[src/rtl/fifo_spi_sequencer.sv]
// Purpose: pops command words from a FIFO, runs one SPI transaction per word, returns read data.
// Latency: pop -> spi_start is 2 cycles; pop-to-pop is at least 4 cycles with one command in flight.
// Backpressure: no pops while enable=0 or the FIFO is empty; a read response holds in RESP until resp_ready.
//
// Ports:
//   clk, rst_n          rising-edge clock, asynchronous active-low reset
//   enable              allows new pops (an in-flight transaction always finishes)
//   fifo_empty          FIFO empty flag
//   fifo_rd_data        FIFO read data, valid the cycle after fifo_rd_en
//   fifo_rd_en          FIFO pop strobe
//   spi_start           one-cycle transaction request to the SPI master
//   spi_tx_data         command word: [DATA_WIDTH-1] write flag, [39:32] address, [31:0] write data
//   spi_done            one-cycle completion pulse, spi_rx_data valid with it
//   resp_valid/ready    read-response handshake, resp_data carries the read value
//   busy                high whenever the sequencer is not idle
//   err_timeout         sticky: a transaction saw no spi_done within TIMEOUT_CYCLES wait cycles
//   txn_count           completed transactions, wraps at 16 bits
module fifo_spi_sequencer #(
   parameter int DATA_WIDTH     = 41,
   parameter int TIMEOUT_CYCLES = 1024
) (
   input  logic                  clk,
   input  logic                  rst_n,
   input  logic                  enable,
   input  logic                  fifo_empty,
   input  logic [DATA_WIDTH-1:0] fifo_rd_data,
   output logic                  fifo_rd_en,
   output logic                  spi_start,
   output logic [DATA_WIDTH-1:0] spi_tx_data,
   input  logic                  spi_done,
   input  logic [31:0]           spi_rx_data,
   output logic                  resp_valid,
   input  logic                  resp_ready,
   output logic [31:0]           resp_data,
   output logic                  busy,
   output logic                  err_timeout,
   output logic [15:0]           txn_count
);

   // The wait counter only ever needs to reach TIMEOUT_CYCLES-1.
   localparam int CW = (TIMEOUT_CYCLES > 1) ? $clog2(TIMEOUT_CYCLES) : 1;
   localparam logic [CW-1:0] TMO_LAST = CW'(TIMEOUT_CYCLES - 1);

   typedef enum logic [2:0] {
      IDLE  = 3'd0,
      FETCH = 3'd1,
      START = 3'd2,
      WAIT  = 3'd3,
      RESP  = 3'd4
   } state_t;

   state_t                state, state_nxt;
   logic [DATA_WIDTH-1:0] cmd_q;
   logic [CW-1:0]         tmo_cnt;
   logic [31:0]           resp_q;
   logic                  err_q;
   logic [15:0]           cnt_q;

   logic rd_en_c, start_c, cap_cmd, clr_tmo, inc_tmo, set_err, inc_cnt, cap_resp;
   logic wr_flag;

   // Top bit of the command word is the write flag.
   assign wr_flag = cmd_q[DATA_WIDTH-1];

   always_ff @(posedge clk or negedge rst_n) begin
      if (!rst_n) state <= IDLE;
      else        state <= state_nxt;
   end

   always_comb begin
      state_nxt = state;
      rd_en_c   = 1'b0;
      start_c   = 1'b0;
      cap_cmd   = 1'b0;
      clr_tmo   = 1'b0;
      inc_tmo   = 1'b0;
      set_err   = 1'b0;
      inc_cnt   = 1'b0;
      cap_resp  = 1'b0;
      case (state)
         IDLE: begin
            if (enable && !fifo_empty) begin
               rd_en_c   = 1'b1;
               state_nxt = FETCH;
            end
         end
         FETCH: begin
            cap_cmd   = 1'b1;
            state_nxt = START;
         end
         START: begin
            start_c   = 1'b1;
            clr_tmo   = 1'b1;
            state_nxt = WAIT;
         end
         WAIT: begin
            // A done arriving on the last allowed wait cycle still completes.
            if (spi_done) begin
               inc_cnt = 1'b1;
               if (wr_flag) begin
                  state_nxt = IDLE;
               end else begin
                  cap_resp  = 1'b1;
                  state_nxt = RESP;
               end
            end else if (tmo_cnt == TMO_LAST) begin
               set_err   = 1'b1;
               state_nxt = IDLE;
            end else begin
               inc_tmo = 1'b1;
            end
         end
         RESP: begin
            if (resp_ready) state_nxt = IDLE;
         end
         default: state_nxt = IDLE;
      endcase
   end

   // The IDLE decode alone would strobe while reset is held with a non-empty FIFO.
   assign fifo_rd_en  = rd_en_c & rst_n;
   assign spi_start   = start_c;
   assign spi_tx_data = cmd_q;
   assign resp_valid  = (state == RESP);
   assign resp_data   = resp_q;
   assign busy        = (state != IDLE);
   assign err_timeout = err_q;
   assign txn_count   = cnt_q;

   always_ff @(posedge clk or negedge rst_n) begin
      if (!rst_n) begin
         cmd_q   <= '0;
         tmo_cnt <= '0;
         resp_q  <= '0;
         err_q   <= 1'b0;
         cnt_q   <= '0;
      end else begin
         if (cap_cmd)  cmd_q   <= fifo_rd_data;
         if (clr_tmo)  tmo_cnt <= '0;
         else if (inc_tmo) tmo_cnt <= tmo_cnt + 1'b1;
         if (cap_resp) resp_q  <= spi_rx_data;
         if (set_err)  err_q   <= 1'b1;
         if (inc_cnt)  cnt_q   <= cnt_q + 16'd1;
      end
   end

endmodule

[config.mk]
export PLATFORM = asap7
export DESIGN_NAME = fifo_spi_sequencer
export DESIGN_NICKNAME = d
export VERILOG_FILES = /design/src/rtl/fifo_spi_sequencer.sv
export SDC_FILE = /design/constraint.sdc
export NUM_CORES = 1
export LEC_CHECK = 0
export BUFFER_PORTS_ARGS = -buffer_cell BUFx2_ASAP7_75t_R
export CORE_ASPECT_RATIO = 0.6
export CORE_UTILIZATION = 56
export CORNER = WC
export CTS_CLUSTER_DIAMETER = 50
export CTS_CLUSTER_SIZE = 10
export DETAILED_ROUTE_END_ITERATION = 16
export HOLD_SLACK_MARGIN = 5.0
export PLACE_DENSITY_LB_ADDON = 0.12
export SYNTH_ARGS = -nofsm -noshare
export SYNTH_HDL_FRONTEND = slang
export SYNTH_SLANG_ARGS = --single-unit
[constraint.sdc]
# times in ps, capacitances in fF
create_clock -name clk -period 950 [get_ports clk]
set_clock_uncertainty 15 [all_clocks]
set_input_delay 95 -clock clk [delete_from_list [all_inputs] [get_ports clk]]
set_output_delay 95 -clock clk [all_outputs]
set_load 2 [all_outputs]
==> flow_summary.ini, run 1 <==
[synth]
synth-seq-area-share = 0.586
synthTopCellsByCount = DFFASRHQNx1, INVx1, AO21x1, NOR2x1, BUFx2
avgSynthCellArea_sq_um = 0.147
synth_top_area_frac = 0.586
ys.flop_type = DFFASRHQNx1
synth.distinct_cells = 23
syn_inst = 453
yosys_warnings = 1
yosysTopAreaCell = DFFASRHQNx1
synth_seq_cells = 103
synth_area_leaders = DFFASRHQNx1, AO21x1, NOR2x1
yosysMostFrequentCell = DFFASRHQNx1
async_reset_ff_frac = 1.00
syn_area_sq_um = 66.6

[floorplan]
core_area_sq_um = 114
die_w_microns = 16.1
start_util = 0.586
die_h_microns = 10.4
ioPinCount = 173
num_rows = 30
die_area_sq_um = 168

[routing]
wire_per_inst_microns = 1.71
wl_microns = 1420
drc_errors = 0
via_per_inst = 6.02
firstDrtPassIters = 4
antenna_left = 0
vias = 4989
drtIter0Drc = 148

[clock_network]
clockRootBuffer = BUFx4
cts_sinks = 103
cts_max_level = 3
cts_made_buffers = 9
cts_tree = done
clkLatencyLatePin_ps = 94
path_clk_slew_ps = 39
cts_max_path_buffers = 2

[sta]
rsz0062_at_grt = no
fin_tns_setup_ps = 0
final.setup.worst_slack_ps = 372
fmax_ghz = 1.73
hold_ws_ps = 10.6
setup_viol = 0
period_share = 0.609
tightest_slew_ps = 254
drv_slew = 0
maxSlewHeadroom = 0.205
fin_crit_ps = 578
finalHoldViolCount = 0

[place]
pre_cts_slack_ps = 384
place.port_buffers = 172
gp_congestion = 0.551
dpl.hpwl_microns = 1070

[global_routing]
grt_max_degree = 55
grt_use_m3 = 0.177
first_global_vias = 4477
gr-max-usage-layer = M2
track_usage = 0.0994
grt_pass1_wl_microns = 2160
overflow = 0
m4_usage = 0.0558
m2_usage = 0.222

[run_status]
status = finished clean

[layout]
drive_gt1_frac = 0.339
syn_to_final_growth_pct = 33.8
final_nets = 844
diodes = 0
final_util = 0.783
fill_cells = 518

[pwr]
leakage_nw = 781
power.total_uw = 453
p_per_area_mw_per_mm2 = 5090
irDropWorstVdd_mv = 1.65

[worst_setup_path]
critPathRequiredTime_ps = 1024
crit_type = reg2reg
critPathMaxFanout = 36
arrival_ps = 653
start_kind = register
end_kind = register

[hold_path]
hold_class = in2reg

[flow_run]
maxCapViolations = 0
## per-layer routing
metal	vias to the layer above	routed length (microns)
M1	1904	-
M2	2572	474
M3	412	642
M4	101	209
M5	0	91
M6	0	0
M7	-	0
## cell families (layout without fill, tap and decap cells)
| logic type | after synthesis | in the layout | synth area share |
|---|---|---|---|
| XOR/XNOR | 13 | 13 | 0.0315 |
| buffers and inverters | 121 | 335 | 0.0884 |
| AND/OR/NAND/NOR | 124 | 124 | 0.168 |
| other | 1 | 103 | 0.000657 |
| AO/OA/AOI/OAI | 91 | 91 | 0.125 |
| flip-flops | 103 | 103 | 0.586 |
## placed cells by master, fill, tap and decap left out, drive strengths merged
cell,Yosys,routed
AND3,8,8
AND2,5,5
TIEHI,1,103
OR3,8,8
OAI21,6,6
AOI21,3,3
XNOR2,12,12
OR2,6,6
DFFASRHQN,103,103
AND4,2,2
OA211,2,2
OR4,10,10
INV,101,103
OA21,2,2
AO21,78,78
NOR3,1,1
NAND2,3,3
OR5,4,4
BUF,20,232
NOR2,77,77
XOR2,1,1
## worst paths after layout
path / from / to / slack, ps / cells past startpoint
hold reg to reg: err_timeout$_DFFE_PN0P_ / err_timeout$_DFFE_PN0P_ / 69 / 1
setup / recovery: state[1]$_DFFE_PN0P_ / resp_data[23]$_DFFE_PN0P_ / 372 / 6
max in group asynchronous: rst_n / resp_data[17]$_DFFE_PN0P_ / 691 / 2
min in group asynchronous: rst_n / spi_tx_data[1]$_DFFE_PN0P_ / 14 / 1
setup reg to reg: state[1]$_DFFE_PN0P_ / resp_data[23]$_DFFE_PN0P_ / 372 / 6
hold / removal: fifo_rd_data[10] / spi_tx_data[10]$_DFFE_PN0P_ / 11 / 2
## metrics by stage
stage	area, sq um	instances
2_1_floorplan	71.1	555
3_3_place_gp	84.2	771
3_5_place_dp	84.2	771
4_1_cts	86.0	786
5_1_grt	89.1	829
6_report	89.1	829
## worst max-delay path, cell delays in order (launching register included)
cell and delay (ps):
DFFASRHQNx1 129, INVx1 34, AND4x1 61, AND2x2 128, BUFx3 118, NOR2x1 38
AO21x1 40
## where the power goes
group	internal, mW	switching [mW]	total [mW]
combinational	0.103	0.106	0.209
sequential	0.155	0.0345	0.189
clock	0.0245	0.0302	0.0548
total	0.282	0.170	0.453
## registers in the layout (all words and copies together), names as in the netlist
| signal | cells |
|---|---|
| err_timeout | 1 |
| resp_data | 32 |
| txn_count | 16 |
| spi_tx_data | 41 |
| tmo_cnt | 10 |
| state | 3 |
## area by class of cell
cell class,count,area (sq um),area share
clock buffer,13,1.57,0.0177
clock inverter,2,0.146,0.00164
inverter,101,4.42,0.0496
multi-input combinational,228,21.6,0.243
sequential,103,39.0,0.438
tap,60,1.75,0.0196
tie,103,4.51,0.0506
timing repair buffer,219,16.0,0.180
## what timing repair did
action	in CTS	in global routing
hold endpoints to repair	0	43
hold buffers	0	43
gates resized for setup	0	0
setup buffers	0	0
Power figures use the tool's default switching activity.
==> run 2: changes to the inputs <==
Settings changed: CORE_UTILIZATION 56 to 52.
Clock period 950 ps to 610 ps, I/O delays scaled along.
==> run 2 against run 1 <==
  * Power increased by 57%
  * Cell count increased by 14%
  * Worst setup slack got worse by 280 ps
  * Critical endpoint is now txn_count[14]$_DFFE_PN0P_
  * Clock-buffer cell count decreased by 3
==> flow_summary.ini, run 2 (same netlist as run 1, synthesis figures left out) <==
[layout]
fill_cells = 581
drive_gt1_frac = 0.421
final_nets = 952
syn_to_final_growth_pct = 45.7
largest_reg_flops = 41
final_util = 0.770
final_cell_mix = BUFx2, DFFASRHQNx1, TIEHIx1
diodes = 0
final_common_cell = BUFx2

[worst_setup_path]
reg2regPathDepth = 5
arrival_ps = 573
start_kind = register
end_kind = register
worst-r2r-setup-slack_ps = 90
critPathRequiredTime_ps = 663
crit_type = reg2reg
worstSetupEndpoint = txn_count[14]$_DFFE_PN0P_
worstReg2RegEnd = txn_count[14]$_DFFE_PN0P_
critPathMaxFanout = 6
cp-startpoint = txn_count[0]$_DFFE_PN0P_
r2r-start = txn_count[0]$_DFFE_PN0P_

[floorplan]
die_h_microns = 10.8
start_util = 0.529
ioPinCount = 173
die_area_sq_um = 179
core_area_sq_um = 126
num_rows = 32
die_w_microns = 16.6

[place]
dpl.hpwl_microns = 1030
place.port_buffers = 172
gp_congestion = 0.575

[pwr]
irDropWorstVdd_mv = 1.99
p_per_area_mw_per_mm2 = 7350
leakage_nw = 884

[sta]
fin_tns_setup_ps = 0
maxSlewHeadroom = 0.215
drv_slew = 0
setup_viol = 0
tightest_slew_ps = 251
rsz0062_at_grt = no
fmax_ghz = 1.92
fin_crit_ps = 520
period_share = 0.852
finalHoldViolCount = 0

[routing]
antenna_left = 0
wl_microns = 1570
wl_m3_microns = 731
firstDrtPassIters = 4
via_per_inst = 5.86
drc_errors = 0
m2_length_microns = 546
wire_per_inst_microns = 1.66
vias = 5515
drtIter0Drc = 144
dr_wl_m4_microns = 210

[global_routing]
first_global_vias = 5315
overflow = 0
grt_pass1_wl_microns = 2530
track_usage = 0.110
grt_max_degree = 84

[run_status]
status = finished clean

[hold_path]
hold_class = in2async

[clock_network]
clockRootBuffer = BUFx4
path_clk_slew_ps = 43
cts_max_level = 3
cts_tree = done
cts_max_path_buffers = 2
cts_resized = 0
cts_sinks = 103
clkLatencyLatePin_ps = 96
cts_made_buffers = 9

[flow_run]
maxCapViolations = 0
[run 2: cell count changes in the layout (fill, tap and decap cells not counted), moves of 2 or more]
cell    before  now
BUFx3        3    0
INVx3        2    4
BUFx6f       0    2
BUFx2      216  323
[run 2: how the worst min path moves through the flow]
stage | startpoint | to | slack [ps] | cells past startpoint
detailed placement | err_timeout$_DFFE_PN0P_ | err_timeout$_DFFE_PN0P_ | 68 | 1
global route | fifo_rd_data[36] | spi_tx_data[36]$_DFFE_PN0P_ | 19 | 4
floorplan | rst_n | err_timeout$_DFFE_PN0P_ | 18 | 0
finish | rst_n | resp_data[28]$_DFFE_PN0P_ | 15 | 3
global placement | err_timeout$_DFFE_PN0P_ | err_timeout$_DFFE_PN0P_ | 67 | 1
CTS | spi_rx_data[20] | resp_data[20]$_DFFE_PN0P_ | 5 | 3
[run 2: cell type report]
type | instances | area [sq um] | area share
tie | 103 | 4.51 | 0.0464
timing repair buffer | 327 | 24.1 | 0.248
sequential | 103 | 39.0 | 0.402
clock inverter | 5 | 0.394 | 0.00406
multi-input combinational | 228 | 21.6 | 0.223
clock buffer | 10 | 1.12 | 0.0116
inverter | 101 | 4.42 | 0.0455
tap | 64 | 1.87 | 0.0192
[run 2: worst max-delay path, stage by stage (launching register included)]
cell and delay (ps):
DFFASRHQNx1 112, OR2x2 44, OR5x1 100, OR5x1 107, OR4x1 68, XNOR2x2 45
[run 2: report_power, final]
| group | switching (mW) | total [mW] | internal [mW] |
|---|---|---|---|
| Combinational | 0.170 | 0.340 | 0.169 |
| Sequential | 0.0533 | 0.294 | 0.241 |
| Clock | 0.0500 | 0.0793 | 0.0293 |
| Total | 0.274 | 0.713 | 0.439 |
[run 2: metrics by stage]
stage / power, mW / cells / hold WS (ps) / area [sq um] / setup WS (ps)
6_report: 0.713 / 941 / 15.3 / 97.0 / 90.1
3_5_place_dp: 0.619 / 775 / 68.4 / 84.5 / 97.7
3_3_place_gp: 0.615 / 775 / 67.3 / 84.5 / 106
5_1_grt: 0.741 / 941 / 18.7 / 97.0 / 76.3
2_1_floorplan: 0.519 / 555 / 17.8 / 71.1 / 120
4_1_cts: 0.710 / 939 / 5.12 / 96.9 / 89.1
[run 2: per-layer routing]
| layer | vias to the layer above | global-route usage |
|---|---|---|
| M3 | 422 | 0.212 |
| M1 | 2120 | - |
| M4 | 96 | 0.0558 |
| M6 | 0 | 0 |
| M2 | 2873 | 0.243 |
| M7 | - | 0 |
| M5 | 4 | 0.0307 |
[run 2: timing repair]
item                      4_1_cts  5_1_grt
setup buffers                   0        0
hold endpoints to repair      121        2
hold buffers                  149        2
==> run 3: changes to the inputs <==
Clock period 610 ps to 580 ps, I/O delays scaled along.
==> run 3 against run 2 <==
  * Maximum frequency up 0.90%
  * Core utilization up 0.27 points
  * Via count up 1.5%
  * Worst hold slack better by 5.8 ps
  * Combinational power up 6%
  * Clock power up 10%
  * Routed wire length up 2.0%
  * Clock-buffer cell count up 1
  * Power up 6.0%
  * Critical endpoint unchanged
  * Largest cell class unchanged
  * Largest power group unchanged
==> flow_summary.ini, run 3 (same netlist as run 1, synthesis figures left out) <==
[worst_setup_path]
crit_type = reg2reg
critPathRequiredTime_ps = 631
start_kind = register
end_kind = register
critPathMaxFanout = 6
arrival_ps = 567

[sta]
setup_viol = 0
period_share = 0.888
fmax_ghz = 1.94
tightest_slew_ps = 276
final.setup.worst_slack_ps = 64.7
drv_slew = 0
fin_crit_ps = 515
maxSlewHeadroom = 0.137
rsz0062_at_grt = no
fin_tns_setup_ps = 0
finalHoldViolCount = 0
hold_ws_ps = 21.0

[global_routing]
track_usage = 0.110
grt_pass1_wl_microns = 2540
overflow = 0
first_global_vias = 5337
grt_max_degree = 84

[floorplan]
core_area_sq_um = 126
start_util = 0.529
die_w_microns = 16.6
die_h_microns = 10.8
num_rows = 32
die_area_sq_um = 179
ioPinCount = 173

[routing]
drtIter0Drc = 142
vias = 5599
wire_per_inst_microns = 1.69
via_per_inst = 5.94
firstDrtPassIters = 3
wl_microns = 1600
drc_errors = 0
antenna_left = 0

[layout]
instances_no_fill = 943
fill_cells = 589
drive_gt1_frac = 0.422
final_nets = 954
diodes = 0
final_common_cell = BUFx2
final_cell_mix = BUFx2, DFFASRHQNx1, TIEHIx1
syn_to_final_growth_pct = 46.2
largest_reg_flops = 41

[clock_network]
path_clk_slew_ps = 46
cts_sinks = 103
cts_max_level = 3
cts_tree = done
clockRootBuffer = BUFx4
cts_made_buffers = 9
clkLatencyLatePin_ps = 95
cts_max_path_buffers = 2

[flow_run]
maxCapViolations = 0

[pwr]
leakage_nw = 892
p_per_area_mw_per_mm2 = 7760
irDropWorstVdd_mv = 2.36

[hold_path]
hold_class = in2reg

[place]
place.port_buffers = 172
pre_cts_slack_ps = 72.4
dpl.hpwl_microns = 1050
dpl.cell_count = 777
gp_congestion = 0.571

[run_status]
status = finished clean
[run 3: changes by cell type in the layout (fill, tap and decap cells not counted)]
cell / change
INVx4: +2
BUFx6f: +1
BUFx8: +1
BUFx3: +2
BUFx5: -1
INVx3: -3
[run 3: final timing paths]
path	endpoint	slack [ps]	cells past startpoint	start
max	txn_count[14]$_DFFE_PN0P_	65	5	txn_count[0]$_DFFE_PN0P_
min	spi_tx_data[25]$_DFFE_PN0P_	21	4	fifo_rd_data[25]
max reg2reg	txn_count[14]$_DFFE_PN0P_	65	5	txn_count[0]$_DFFE_PN0P_
min reg2reg	err_timeout$_DFFE_PN0P_	66	1	err_timeout$_DFFE_PN0P_
max in group asynchronous	spi_tx_data[37]$_DFFE_PN0P_	425	4	rst_n
min in group asynchronous	resp_data[11]$_DFFE_PN0P_	27	4	rst_n
[run 3: metrics by stage]
stage	utilization	power (mW)	instance area, sq um
floorplan	-	0.546	71.1
global placement	0.672	0.647	84.6
detailed placement	0.672	0.652	84.6
CTS	0.772	0.752	97.3
global route	0.773	0.784	97.4
finish	0.773	0.756	97.4
[run 3: worst max-delay path, cell delays in order, from the launching register on]
cell	delay (ps)
DFFASRHQNx1	109
OR2x2	44
OR5x1	100
OR5x1	106
OR4x1	68
XNOR2x2	45
[run 3: metal layers]
| metal | routed length [microns] | global-route usage |
|---|---|---|
| M7 | 0 | 0 |
| M6 | 0 | 0 |
| M5 | 67 | 0.0276 |
| M4 | 225 | 0.0532 |
| M3 | 757 | 0.221 |
| M2 | 546 | 0.240 |
[run 3: final cells by class]
cell class,count,area (sq um),area share
tie cells,103,4.51,0.0463
inverters,101,4.42,0.0454
multi-input cells,228,21.6,0.222
repair buffers,329,24.3,0.249
clock inverters,4,0.350,0.00359
clock buffers,11,1.30,0.0133
well taps,64,1.87,0.0192
flip-flops and latches,103,39.0,0.401
[run 3: what timing repair did]
item,in CTS,in global routing
endpoints found under the hold margin,113,3
hold buffers,150,1
setup buffers,0,0
[run 3: where the power goes]
group | internal [mW] | switching, mW | leakage, nW | total (mW)
Combinational | 0.178 | 0.180 | 626 | 0.359
Clock | 0.0350 | 0.0523 | 28.1 | 0.0873
Sequential | 0.253 | 0.0560 | 238 | 0.309
